**src/rtl/digit_serial_multiplier_pkg.sv**
```systemverilog
// Shared types and constants for the digit-serial multiplier: FSM encoding,
// digit width and the digits-per-operand helper.
package digit_serial_multiplier_pkg;

  localparam int DIGIT_W = 2;
  localparam int STATE_W = 2;

  typedef enum logic [STATE_W-1:0] {
    IDLE = 2'd0,
    BUSY = 2'd1,
    DONE = 2'd2
  } state_t;

  function automatic int digit_count(input int width);
    return width / DIGIT_W;
  endfunction

endpackage

```
**src/rtl/digit_serial_multiplier_bit2.sv**
```systemverilog
// Gate-level 2-bit x 2-bit unsigned multiplier cell, purely combinational.
// Used as the partial-product generator of the digit-serial multiplier.
module Bit2_Multiplier (
  input  logic [1:0] a,
  input  logic [1:0] b,
  output logic [3:0] p
);

  logic t1, t2, t3, c1;

  assign p[0] = a[0] & b[0];
  assign t1   = a[1] & b[0];
  assign t2   = a[0] & b[1];
  assign p[1] = t1 ^ t2;
  assign c1   = t1 & t2;
  assign t3   = a[1] & b[1];
  assign p[2] = t3 ^ c1;
  assign p[3] = t3 & c1;

endmodule

```
**src/rtl/digit_serial_multiplier.sv**
```systemverilog
// Unsigned WIDTH x WIDTH multiplier, one 2x2 digit product per cycle (D*D cycles
// after accept); result held in DONE until out_ready, no new accept until then.
module digit_serial_multiplier
  import digit_serial_multiplier_pkg::*;
#(
  parameter int WIDTH = 8
) (
  input  logic               clk,
  input  logic               rst,
  input  logic               in_valid,
  output logic               in_ready,
  input  logic [WIDTH-1:0]   a,
  input  logic [WIDTH-1:0]   b,
  output logic               out_valid,
  input  logic               out_ready,
  output logic [2*WIDTH-1:0] p,
  output logic               busy
);

  localparam int D     = digit_count(WIDTH);
  localparam int PW    = 2 * WIDTH;
  localparam int IDX_W = (D > 1) ? $clog2(D) : 1;
  localparam logic [IDX_W-1:0] LAST = IDX_W'(D - 1);

  if (((WIDTH % 2) != 0) || (WIDTH < 2)) begin : g_width_check
    $error("digit_serial_multiplier: WIDTH must be even and >= 2");
  end

  state_t             state, state_nxt;
  logic [WIDTH-1:0]   a_q, b_q;
  logic [PW-1:0]      acc;
  logic [IDX_W-1:0]   i_q, j_q;
  logic [DIGIT_W-1:0] a_dig, b_dig;
  logic [3:0]         pp;
  logic [PW-1:0]      pp_ext, shamt, pp_shift;
  logic               last_step;

  assign a_dig     = a_q[DIGIT_W*i_q +: DIGIT_W];
  assign b_dig     = b_q[DIGIT_W*j_q +: DIGIT_W];
  assign last_step = (i_q == LAST) && (j_q == LAST);

  Bit2_Multiplier u_cell (
    .a (a_dig),
    .b (b_dig),
    .p (pp)
  );

  // Weight of digit pair (i,j) is 4^(i+j); kept at full product width.
  assign pp_ext   = PW'(pp);
  assign shamt    = PW'(DIGIT_W) * (PW'(i_q) + PW'(j_q));
  assign pp_shift = pp_ext << shamt;

  always_ff @(posedge clk or posedge rst) begin
    if (rst) state <= IDLE;
    else     state <= state_nxt;
  end

  always_comb begin
    state_nxt = state;
    in_ready  = 1'b0;
    out_valid = 1'b0;
    busy      = 1'b0;
    case (state)
      IDLE: begin
        in_ready = 1'b1;
        if (in_valid) state_nxt = BUSY;
      end
      BUSY: begin
        busy = 1'b1;
        if (last_step) state_nxt = DONE;
      end
      DONE: begin
        out_valid = 1'b1;
        if (out_ready) state_nxt = IDLE;
      end
      default: state_nxt = IDLE;
    endcase
  end

  always_ff @(posedge clk or posedge rst) begin
    if (rst) begin
      a_q <= '0;
      b_q <= '0;
      acc <= '0;
      i_q <= '0;
      j_q <= '0;
    end else if (state == IDLE && in_valid) begin
      a_q <= a;
      b_q <= b;
      acc <= '0;
      i_q <= '0;
      j_q <= '0;
    end else if (state == BUSY) begin
      acc <= acc + pp_shift;
      // Indices park at zero after the final digit pair.
      if (j_q == LAST) begin
        j_q <= '0;
        i_q <= (i_q == LAST) ? '0 : i_q + 1'b1;
      end else begin
        j_q <= j_q + 1'b1;
      end
    end
  end

  assign p = acc;

endmodule

```
**config.mk**
```make
export PLATFORM = ihp-sg13g2
export DESIGN_NAME = digit_serial_multiplier
export DESIGN_NICKNAME = d
export VERILOG_FILES = /design/src/rtl/digit_serial_multiplier_pkg.sv /design/src/rtl/digit_serial_multiplier_bit2.sv /design/src/rtl/digit_serial_multiplier.sv
export SDC_FILE = /design/constraint.sdc
export NUM_CORES = 1
export LEC_CHECK = 0
export ABC_CLOCK_PERIOD_IN_PS = 2100
export CORE_ASPECT_RATIO = 1.2
export CORE_MARGIN = 20
export CORE_UTILIZATION = 58
export DETAILED_ROUTE_END_ITERATION = 10
export DONT_BUFFER_PORTS = 1
export PLACE_DENSITY = 0.78
export SYNTH_ARGS = -nofsm -noshare
export SYNTH_HDL_FRONTEND = slang
export SYNTH_SLANG_ARGS = --single-unit
```
**constraint.sdc**
```tcl
create_clock -name clk -period 2.1 [get_ports clk]
set_input_delay 0.42 -clock clk [delete_from_list [all_inputs] [get_ports clk]]
set_output_delay 0.42 -clock clk [all_outputs]
set_load 0.01 [all_outputs]
```
* Word level (Yosys, flattened, before mapping)
Index checks and enable logic that the tools add are counted.
Cells by class: reduce and logical (&&, ||, !) cells 7, mux-type cells 16, $add $sub $neg 4, equality and inequality tests 7, bitwise operators 8, shift operators 3
Operator list (count):
- 16-bit 2-to-1 mux | 2
- 2-bit 2-to-1 mux | 10
- 16-bit adder | 1
- 8-bit by 4-bit indexed part select with 2-bit output | 2
- 4-bit by 4-bit left shift with 16-bit output | 1
- 1-bit bitwise AND | 6
- 2-bit == test, second input constant | 3
- 2-bit inequality test, second input constant | 3
- 2-bit case mux with 3 select lines | 1
- 2-bit by 1-bit adder with 2-bit output, second input constant | 2
- 2-bit nonzero test | 2
- 2-bit by 2-bit adder with 3-bit output | 1
- 1-bit 2-to-1 mux | 3
- 3-bit AND reduction | 1
- 2-bit by 1-bit == test with 1-bit output, second input constant | 1
- 1-bit logical AND | 2
- 2-bit logical NOT | 1
- 2-bit AND reduction | 1
- 1-bit bitwise XOR | 2
Word-level totals: output and inout port bits 19, input port bits 20, flip-flop bits (word level) 38, logic and storage cells 51

* Depth between registers and ports, before layout
Gate-level depths: netlist (run 1).
depth after elaboration 8, mapped depth 16, gate-level depth less buffers 13

* Hierarchy
A second synthesis (run 1) with hierarchy kept.
Unflattened totals: cell total of the unflattened synthesis 349, area total of the unflattened synthesis 5119.9 sq um
Modules (own cells, without submodules):
- digit_serial_multiplier | area an instance 5052.8 sq um, times used 1, cells an instance 342
- Bit2_Multiplier | area an instance 67.1 sq um, times used 1, cells an instance 7

* Least setup slack after synthesis (run 1)
No wires, ideal clock.
path kind flip-flop to flip-flop, from register i_q[0], to register acc[13] (netlist: p[13]), period minus slack after synthesis 2320 ps, arrival 2202 ps, data required time 1981 ps, setup slack -220 ps, cell stages (with the launch flop) 17, path through dfrbpq_1 mux4_1 buf_8 and2_1 buf_8 o21ai_1 buf_4 a21o_2 o21ai_1 a22oi_1 a221oi_1 nor4_2 nor4_1 nor4_2 xnor2_1 o21ai_1 a21o_1
Between the ends: word-level cells in the longest chain between the ends 8
Ends and longest elaborated chain:
- start: declaration | RTL line digit_serial_multiplier.sv:32 | logic [IDX_W-1:0] i_q, j_q;
- start signal: assignment | RTL line digit_serial_multiplier.sv:98 | i_q <= (i_q == LAST) ? '0 : i_q + 1'b1;
- 8-bit by 4-bit indexed part select with 2-bit output | RTL line digit_serial_multiplier.sv:38 | assign a_dig = a_q[DIGIT_W*i_q +: DIGIT_W];
- 1-bit bitwise AND (on tied branches) | RTL line digit_serial_multiplier_bit2.sv:12, digit_serial_multiplier_bit2.sv:13
- 1-bit bitwise AND | RTL line digit_serial_multiplier_bit2.sv:15 | assign c1 = t1 & t2;
- 1-bit bitwise XOR or 1-bit bitwise AND (tied branches) | RTL line digit_serial_multiplier_bit2.sv:17, digit_serial_multiplier_bit2.sv:18
- 4-bit by 4-bit left shift with 16-bit output (*) | RTL line digit_serial_multiplier.sv:51 | assign pp_shift = pp_ext << shamt;
- 16-bit adder (*) | RTL line digit_serial_multiplier.sv:94 | acc <= acc + pp_shift;
- 16-bit 2-to-1 mux (*) | RTL line digit_serial_multiplier.sv:93 | end else if (state == BUSY) begin
- 16-bit 2-to-1 mux (*) | RTL line digit_serial_multiplier.sv:87 | end else if (state == IDLE && in_valid) begin
- end signal: assignment | RTL line digit_serial_multiplier.sv:94
- end: declaration | RTL line digit_serial_multiplier.sv:31 | logic [PW-1:0] acc;
Every way passes the cells marked *; elsewhere a longest branch is shown, timed or not. The select of a mux whose other input is x is not followed. A chain may end at the register's enable or synchronous reset.

* Worst setup path in the final report (run 1)
Same ends and word-level chain as after synthesis.

==> flow_summary.json, run 1 <==
{
  "port_buffers": 0,
  "synth.most_common_cell": "dfrbpq_1",
  "yosys_warnings": 1,
  "cellLeakagePower_nw": 194,
  "tritoncts": "done",
  "yosysSeqAreaShare": 0.338,
  "grt_start_max_net_pins": 9,
  "dp_slack_ns": -0.253,
  "ios": 39,
  "fmax_mhz": 404,
  "drv_fanout": 0,
  "synth_flop_cell": "dfrbpq_1",
  "first_pass_iters": 4,
  "antenna_cells": 0,
  "rsz0062_at_grt": "yes",
  "dpl.cell_count": 466,
  "nFillCells": 453,
  "die_w_microns": 129,
  "grt_antenna_before_repair": 0,
  "avgSynthCellArea_sq_um": 15.0,
  "viasPerCell": 6.07,
  "num_rows": 27,
  "fin_cells": 501,
  "crit_path_top_delay_cell": "mux4_1",
  "cpMostUsedCell": "nor4_2",
  "drcViolationCount": 0,
  "hold_class": "input pin to register",
  "vias": 3040,
  "cpPeakStageDelay_ns": 0.29,
  "core_area_sq_mm": 0.00901,
  "path_class": "register to register",
  "cp-start-kind": "register",
  "die_area_sq_mm": 0.0189,
  "setup_viol": 10,
  "hold_viol": 0,
  "nets": 516,
  "worstMarginPinSlew_ns": 0.408,
  "wl_per_cell_microns": 21.8,
  "cts.clk_slew.worst_paths_ns": 0.05,
  "critPathRequiredTime_ns": 2.21,
  "yosys-top-cells-count": "dfrbpq_1, nor2_1, nand2_1",
  "maxSlewHeadroom": 0.837,
  "status": "finished with violations",
  "netlist.area_leader.share": 0.338,
  "yosys.area.top_type": "dfrbpq_1",
  "clock-root-buffer": "buf_4",
  "numCtsBuffers": 9,
  "worstPathArrival_ns": 2.59,
  "finalCritPeriodShare": 1.18,
  "synth_area_leaders": "dfrbpq_1, mux2_1, o21ai_1, nor2_1, nand2_1",
  "ys_seq_elements": 38,
  "syn-num-nets": 387,
  "initial_core_util": 0.610,
  "grt_pass1_vias": 2875,
  "ir_drop_uv": 8720,
  "crit_chain": "mux4_1, buf_8, nor2b_1, a21o_1, a221oi_1, o21ai_1, buf_1, a21oi_2, a221oi_1, buf_2, nor4_2, nor4_2, nor4_2, buf_2, xnor2_1, o21ai_1, a21o_1",
  "yosysUniqueCellTypes": 37,
  "grt_pass1_wl_microns": 17000,
  "fin_crit_ns": 2.47,
  "crit_fanout": 7,
  "synth_area_sq_mm": 0.00550,
  "skew_ns": 0.0114,
  "timing.final.ws_setup_ns": -0.374,
  "areaGrowthSynthToFinish_pct": 16.9,
  "cts_max_level": 3,
  "drtIter0Drc": 212,
  "final_layout_size_suffix_gt1_frac": 0.106,
  "clk_latency_ns": 0.24,
  "clk_path_buf_depth": 2,
  "routabilityCongestion": 0.507,
  "ant_nets": 0,
  "cts_num_sinks": 38,
  "synthCells": 367,
  "maxCapViolCount": 0,
  "wl_microns": 10900,
  "place_hpwl_microns": 8610,
  "taps": 0,
  "overflow": 0,
  "power_density_mw_per_mm2": 734,
  "critPathCaptureType": "register",
  "grt_use_total": 0.0793,
  "violations": "setup timing",
  "dieHeight_microns": 147,
  "finalMaxSlewViolations": 0
}
## state kept, by name, indices dropped and copies added, names as in the netlist
name   cells
state      2
j_q        2
i_q        2
b_q        8
p         16
a_q        8
## final timing paths
kind / depth (start not counted) / start / endpoint / slack, ns
setup / recovery: 17 / i_q[0]$_DFFE_PP0P_ / p[13]$_DFFE_PP0P_ / -0.37
hold / removal: 1 / b[1] / b_q[1]$_DFFE_PP0P_ / 0.31
setup reg to reg: 17 / i_q[0]$_DFFE_PP0P_ / p[13]$_DFFE_PP0P_ / -0.37
hold reg to reg: 2 / p[2]$_DFFE_PP0P_ / p[2]$_DFFE_PP0P_ / 0.35
max in group asynchronous: 3 / rst / p[3]$_DFFE_PP0P_ / 1.20
min in group asynchronous: 1 / rst / i_q[1]$_DFFE_PP0P_ / 0.43
## cell type report
type | instances | area [sq um] | area share
clock buffer | 14 | 167 | 0.0260
clock inverter | 2 | 10.9 | 0.00169
inverter | 17 | 96.2 | 0.0150
multi-input combinational | 288 | 3210 | 0.500
sequential | 38 | 1870 | 0.290
timing repair buffer | 142 | 1080 | 0.168
## worst max-delay path, delay by kind of cell (launching register included)
family | cells | cell delay [ns]
AO/OA/AOI/OAI | 7 | 0.78
AND/OR/NAND/NOR | 4 | 0.54
buffers and inverters | 4 | 0.45
multiplexers | 1 | 0.29
flip-flops | 1 | 0.22
XOR/XNOR | 1 | 0.08
## layer usage
| layer | track usage | wire (microns) | vias up |
|---|---|---|---|
| Metal5 | 0 | 0 | - |
| Metal4 | 0 | 629 | 0 |
| Metal3 | 0.113 | 4290 | 111 |
| Metal2 | 0.215 | 6000 | 1340 |
| Metal1 | - | - | 1589 |
## where the power goes
part / internal [mW] / total (mW) / switching, mW
Sequential: 1.43 / 1.63 / 0.200
Clock: 0.187 / 0.364 / 0.177
Combinational: 1.30 / 2.73 / 1.42
## cell families (layout without fill, tap and decap cells)
kind of cell           after synthesis  in the layout  synth area share
multiplexers                        24             24            0.0937
flip-flops                          38             38             0.338
AO/OA/AOI/OAI                       88             88             0.168
XOR/XNOR                            19             19            0.0501
buffers and inverters               41            175            0.0914
AND/OR/NAND/NOR                    157            157             0.259
## layout by cell type (no fill, tap or decap), drive strengths merged
cell	instances
nand2b	9
nand2	34
nor3	5
inv	19
xnor2	11
or3	1
and3	8
nor4	6
nand3	17
nand3b	6
and4	1
xor2	8
buf	156
or2	3
or4	1
a21o	15
nand4	3
nor2	35
a22oi	11
a21oi	24
nor2b	7
dfrbpq	38
mux4	4
o21ai	30
mux2	20
a221oi	8
and2	21
## metrics by stage
stage / util / total power, mW / hold slack (ns) / area, sq um / setup TNS [ns]
final: 0.713 / 4.72 / 0.310 / 6430 / -2.30
after global routing: 0.713 / 5.06 / 0.276 / 6430 / -3.82
after CTS: 0.697 / 4.57 / 0.295 / 6280 / -1.58
after detailed placement: 0.669 / 4.13 / 0.348 / 6030 / -1.63
after global placement: 0.669 / 4.04 / 0.345 / 6030 / -1.26
after floorplan: - / 3.56 / 0.299 / 5530 / -0.429
## repair_timing
item | CTS | global route
hold buffers | 0 | 0
setup buffers | 9 | 11
pin swaps | 14 | 23
setup endpoints to repair | 10 | 12
resized for setup | 4 | 18
(Power assumes the default switching activity.)
==> inputs of run 2 (changes only) <==
--- a/config.mk
+++ b/config.mk
@@ -7,7 +7,7 @@
 export LEC_CHECK = 0
 export ABC_CLOCK_PERIOD_IN_PS = 2100
 export CORE_ASPECT_RATIO = 1.2
-export CORE_MARGIN = 20
+export CORE_MARGIN = 30
 export CORE_UTILIZATION = 58
 export DETAILED_ROUTE_END_ITERATION = 10
 export DONT_BUFFER_PORTS = 1
==> run 2 against run 1 <==
The flow still finishes with violations (setup timing). Via count decreased by 3.9%. Combinational power decreased by 3%. Clock skew increased by 0.00053 ns. Non-clock buffer count decreased by 9. Utilization decreased by 3.6 points. Sequential cell count unchanged. First-iteration DRC count decreased by 9.4%. Final area decreased by 1.6%. Sequential power about the same. Highest routed layer is now Metal5.
==> flow_summary.json, run 2 (synthesized netlist as in run 1, its figures left out) <==
{
  "status": "finished with violations",
  "violations": "setup timing",
  "tritoncts": "done",
  "finalCritPeriodShare": 1.11,
  "hold_class": "input pin to register",
  "intPower_mw": 2.89,
  "dieHeight_microns": 167,
  "cellLeakagePower_nw": 216,
  "die_w_microns": 149,
  "place_hpwl_microns": 8960,
  "critPathCaptureType": "register",
  "fin_area_sq_mm": 0.00633,
  "hold_viol": 0,
  "ir_drop_uv": 14600,
  "grt_use_total": 0.0600,
  "crit_path_top_delay_cell": "dfrbpq_2",
  "fin_crit_ns": 2.34,
  "clk_path_buf_depth": 2,
  "ant_nets": 0,
  "setup_viol": 10,
  "grt_start_max_net_pins": 9,
  "placed_cell_area_sq_mm": 0.00595,
  "drtIter0Drc": 192,
  "cp-startpoint": "i_q[0]$_DFFE_PP0P_",
  "p_total_mw": 4.65,
  "finalMaxSlewViolations": 0,
  "cts.clk_slew.worst_paths_ns": 0.05,
  "worstPathArrival_ns": 2.45,
  "nets": 507,
  "fmax_mhz": 427,
  "taps": 0,
  "clock-root-buffer": "buf_4",
  "vias": 2920,
  "wl_per_cell_microns": 22.5,
  "worstMarginPinSlew_ns": 0.356,
  "cpMostUsedCell": "o21ai_1",
  "maxCapViolCount": 0,
  "r2r_start": "i_q[0]$_DFFE_PP0P_",
  "wl_metal4_microns": 485,
  "utilization": 0.677,
  "dpl.cell_count": 456,
  "cts_num_sinks": 38,
  "antenna_cells": 0,
  "hold_start": "b[1]",
  "final_layout_size_suffix_gt1_frac": 0.0996,
  "power_density_mw_per_mm2": 734,
  "cp-start-kind": "register",
  "seq_power_share": 0.351,
  "port_buffers": 0,
  "maxSlewHeadroom": 0.858,
  "wl_metal2_microns": 6180,
  "final_common_cell": "buf_1",
  "viasPerCell": 5.93,
  "critPathRequiredTime_ns": 2.21,
  "skew_ns": 0.0119,
  "cpPeakStageDelay_ns": 0.22,
  "clk_latency_ns": 0.23,
  "core_area_sq_mm": 0.00935,
  "fin_cells": 492,
  "numCtsBuffers": 9,
  "final_cell_mix": "buf_1, dfrbpq_1, nor2_1",
  "path_class": "register to register",
  "die_area_sq_mm": 0.0248,
  "drv_fanout": 0,
  "overflow": 0,
  "wl_metal3_microns": 4350,
  "rsz0062_at_grt": "yes",
  "switching_share": 0.379,
  "timing.final.ws_setup_ns": -0.240,
  "areaGrowthSynthToFinish_pct": 15.0,
  "power_frac_clock": 0.078,
  "largest_register_ffs": 16,
  "num_rows": 28,
  "routabilityCongestion": 0.497,
  "critical_path_buf_inv_count": 3,
  "ios": 39,
  "dp_slack_ns": -0.315,
  "crit_fanout": 8,
  "grt_pass1_wl_microns": 17100,
  "first_pass_iters": 4,
  "initial_core_util": 0.589,
  "drcViolationCount": 0,
  "p_sw_mw": 1.76,
  "wl_microns": 11000,
  "comb_power_share": 0.571,
  "crit_chain": "buf_2, xor2_1, buf_1, nand3_1, o21ai_1, a21o_2, o21ai_1, a21oi_1, a221oi_1, buf_2, nor4_2, nor4_1, nor4_2, o21ai_1, a221oi_1, a22oi_1",
  "cts_max_level": 3,
  "grt_antenna_before_repair": 0,
  "grt_pass1_vias": 2743,
  "cp_top_family": "compound AO/OA/AOI/OAI gates"
}
run 2: cell types whose count changed in the layout (fill, tap and decap cells not counted), moves of 2 or more:
cell / previous run / this run
nand2_2: 4 / 6
buf_1: 129 / 122
nor2_2: 2 / 0
nand2_1: 30 / 28
nor2_1: 33 / 35
buf_2: 17 / 15
a21oi_1: 18 / 21
a21oi_2: 6 / 3
run 2: layout make-up:
| cell class | count | area (sq um) |
|---|---|---|
| Fill cell | 494 | 3020 |
| Timing Repair Buffer | 133 | 1000 |
| Sequential cell | 38 | 1870 |
| Clock buffer | 14 | 167 |
| Clock inverter | 2 | 10.9 |
| Inverter | 17 | 96.2 |
| Multi-Input combinational cell | 288 | 3190 |
run 2: final timing paths:
kind / cells past startpoint / end / slack, ns
max in group asynchronous: 3 / p[0]$_DFFE_PP0P_ / 1.13
worst min register to register: 2 / p[2]$_DFFE_PP0P_ / 0.36
min in group asynchronous: 1 / p[15]$_DFFE_PP0P_ / 0.45
worst min-delay path: 1 / b_q[1]$_DFFE_PP0P_ / 0.32
worst max register to register: 16 / p[15]$_DFFE_PP0P_ / -0.24
worst max-delay path: 16 / p[15]$_DFFE_PP0P_ / -0.24
run 2: worst reg2reg max path, stage delays in order (launching register included):
cell	delay (ns)
dfrbpq_2	0.22
buf_2	0.14
xor2_1	0.17
buf_1	0.12
nand3_1	0.10
o21ai_1	0.09
a21o_2	0.15
o21ai_1	0.11
a21oi_1	0.12
a221oi_1	0.09
buf_2	0.11
nor4_2	0.16
nor4_1	0.11
nor4_2	0.19
o21ai_1	0.12
a221oi_1	0.16
a22oi_1	0.08
run 2: stage by stage:
step	setup TNS, ns	hold WS, ns
final	-1.69	0.322
after global routing	-3.30	0.288
after CTS	-1.29	0.304
after detailed placement	-2.03	0.354
after global placement	-1.55	0.350
after floorplan	-0.429	0.299
run 2: power groups by stage:
| stage | sequential, mW | clock, mW | combinational, mW |
|---|---|---|---|
| global placement | 1.65 | 0 | 2.37 |
| floorplan | 1.57 | 0 | 1.99 |
| detailed placement | 1.65 | 0 | 2.45 |
| CTS | 1.64 | 0.376 | 2.53 |
| finish | 1.63 | 0.365 | 2.65 |
| global route | 1.67 | 0.407 | 2.91 |
run 2: timing repair:
action,in CTS,in global routing
hold endpoints to repair,0,0
setup buffers,9,12
hold buffers,0,0
pin swaps,7,24
resized for setup,4,15
endpoints found under the setup margin,10,10
run 2: per-layer routing:
layer	track usage	part of all wire
Metal5	0	0.0023
Metal4	0	0.044
Metal3	0.0863	0.39
Metal2	0.161	0.56
==> inputs of run 3 (changes only) <==
--- a/config.mk
+++ b/config.mk
@@ -12,6 +12,7 @@
 export DETAILED_ROUTE_END_ITERATION = 10
 export DONT_BUFFER_PORTS = 1
 export PLACE_DENSITY = 0.78
+export SKIP_LAST_GASP = 1
 export SYNTH_ARGS = -nofsm -noshare
 export SYNTH_HDL_FRONTEND = slang
 export SYNTH_SLANG_ARGS = --single-unit
==> constraint.sdc (replaced) <==
create_clock -name clk -period 2.1 [get_ports clk]
set_input_delay 0.42 -clock clk [delete_from_list [all_inputs] [get_ports clk]]
set_output_delay 0.42 -clock clk [all_outputs]
set_load 0.005 [all_outputs]
==> run 3 against run 2 <==
Clock power rose by 2%. Setup slack lost 0.10 ns. Combinational power is 4% higher. Critical path type unchanged. Maximum frequency decreased by 4.3%. Utilization increased by 0.54 points. Power increased by 2.0%. Largest cell class unchanged. Clock skew is 0.0015 ns higher. Sequential share of layout area is 0.23 points lower. The run still ends with setup timing unresolved. Critical path depth fell by 1. Largest power group unchanged. Routed wire length rose by 5.4%.
==> flow_summary.json, run 3 (synthesized netlist as in run 1, its figures left out) <==
{
  "ant_nets": 0,
  "timing.final.ws_setup_ns": -0.344,
  "cp-start-kind": "register",
  "grt_pass1_wl_microns": 18100,
  "final_layout_size_suffix_gt1_frac": 0.120,
  "skew_ns": 0.0135,
  "tritoncts": "done",
  "routabilityCongestion": 0.500,
  "crit_fanout": 7,
  "cts_num_sinks": 38,
  "clock-root-buffer": "buf_4",
  "cp-startpoint": "i_q[0]$_DFFE_PP0P_",
  "port_buffers": 0,
  "clk_path_buf_depth": 2,
  "crit_path_top_delay_cell": "mux4_1",
  "grt_antenna_before_repair": 0,
  "nFillCells": 475,
  "nets": 506,
  "finalCritPeriodShare": 1.16,
  "ir_drop_uv": 9310,
  "drv_fanout": 0,
  "fin_crit_ns": 2.44,
  "grt_use_metal3": 0.0920,
  "num_rows": 28,
  "final_cell_mix": "buf_1, dfrbpq_1, nor2_1",
  "core_area_sq_mm": 0.00935,
  "hold_viol": 0,
  "worstPathArrival_ns": 2.57,
  "power_density_mw_per_mm2": 743,
  "hold_path_depth": 1,
  "maxSlewHeadroom": 0.852,
  "antenna_cells": 0,
  "cts_max_level": 3,
  "path_depth": 15,
  "cts.clk_slew.worst_paths_ns": 0.05,
  "violations": "setup timing",
  "critPathCaptureType": "register",
  "hold_class": "input pin to register",
  "placed_cell_area_sq_mm": 0.00596,
  "metal2_usage": 0.163,
  "setup_viol": 10,
  "fin_area_sq_mm": 0.00638,
  "areaGrowthSynthToFinish_pct": 16.0,
  "cpPeakStageDelay_ns": 0.30,
  "ff2ff_path_depth": 15,
  "vias": 3059,
  "cts-hold-fix-buffers": 0,
  "critPathRequiredTime_ns": 2.22,
  "cp_top_family": "compound AO/OA/AOI/OAI gates",
  "numCtsBuffers": 9,
  "final_common_cell": "buf_1",
  "r2r_start": "i_q[0]$_DFFE_PP0P_",
  "crit_chain": "mux4_1, buf_1, nand3_1, o21ai_1, a21o_2, o21ai_1, a22oi_1, a221oi_1, buf_2, nor4_2, nor4_2, nor4_2, xnor2_1, o21ai_1, a21o_1",
  "rsz0062_at_grt": "yes",
  "initial_core_util": 0.589,
  "fmax_mhz": 409,
  "die_area_sq_mm": 0.0248,
  "taps": 0,
  "clk_latency_ns": 0.24,
  "grt_pass1_vias": 2885,
  "grt_start_max_net_pins": 9,
  "viasPerCell": 6.23,
  "top_usage_layer": "Metal2",
  "hold_start": "b[2]",
  "p_total_mw": 4.74,
  "maxCapViolCount": 0,
  "drtIter0Drc": 242,
  "critical_path_buf_inv_count": 2,
  "die_w_microns": 149,
  "finalMaxSlewViolations": 0,
  "ios": 39,
  "dieHeight_microns": 167,
  "status": "finished with violations",
  "path_class": "register to register",
  "wl_per_cell_microns": 23.7,
  "largest_register_ffs": 16,
  "wl_microns": 11600,
  "place_hpwl_microns": 8940,
  "worstMarginPinSlew_ns": 0.372,
  "drcViolationCount": 0,
  "grt_use_total": 0.0623,
  "cellLeakagePower_nw": 218,
  "overflow": 0,
  "metal4_usage": 0.00178,
  "first_pass_iters": 4
}
## run 3: changes by cell type in the layout (fill, tap and decap cells not counted), moves of 2 or more
cell	previous run	this run
nand2_1	28	31
nor2_2	0	3
buf_1	122	118
nand2_2	6	3
a21oi_2	3	9
a21oi_1	21	15
buf_2	15	17
nor2_1	35	32
## run 3: path summary, 6_finish.rpt
kind	endpoint	slack (ns)
max in group asynchronous	p[5]$_DFFE_PP0P_	1.20
min	b_q[2]$_DFFE_PP0P_	0.31
min in group asynchronous	i_q[1]$_DFFE_PP0P_	0.43
max	p[13]$_DFFE_PP0P_	-0.34
min reg2reg	p[11]$_DFFE_PP0P_	0.36
max reg2reg	p[13]$_DFFE_PP0P_	-0.34
## run 3: metrics by stage
stage | std cells | util | setup TNS, ns | hold WS [ns] | setup slack [ns]
floorplan | 367 | - | -0.423 | 0.292 | -0.124
global placement | 456 | 0.637 | -1.79 | 0.336 | -0.301
detailed placement | 456 | 0.637 | -2.08 | 0.353 | -0.323
CTS | 481 | 0.667 | -1.40 | 0.305 | -0.265
global route | 491 | 0.682 | -3.68 | 0.287 | -0.502
finish | 491 | 0.682 | -2.01 | 0.313 | -0.344
## run 3: what timing repair did
item                       in CTS  in global routing
setup buffers                  12                 13
gates cloned                    0                  0
pin swaps                      22                 28
setup endpoints to repair      10                 10
gates resized for setup         8                 21
## run 3: where the power goes
group	switching, mW	internal (mW)
combinational	1.45	1.30
sequential	0.194	1.43
clock	0.185	0.187
total	1.83	2.91
## run 3: routing by layer
| metal | wire [microns] | part of all wire |
|---|---|---|
| Metal5 | 33 | 0.0028 |
| Metal4 | 638 | 0.055 |
| Metal3 | 4580 | 0.39 |
| Metal2 | 6390 | 0.55 |
## run 3: final cells by class
class / count / area, sq um / share of cell area
Multi-Input combinational cell: 288 / 3240 / 0.507
Sequential cell: 38 / 1870 / 0.292
Timing Repair Buffer: 132 / 1000 / 0.157
Clock buffer: 14 / 167 / 0.0262
Inverter: 17 / 96.2 / 0.0151
Clock inverter: 2 / 10.9 / 0.00171
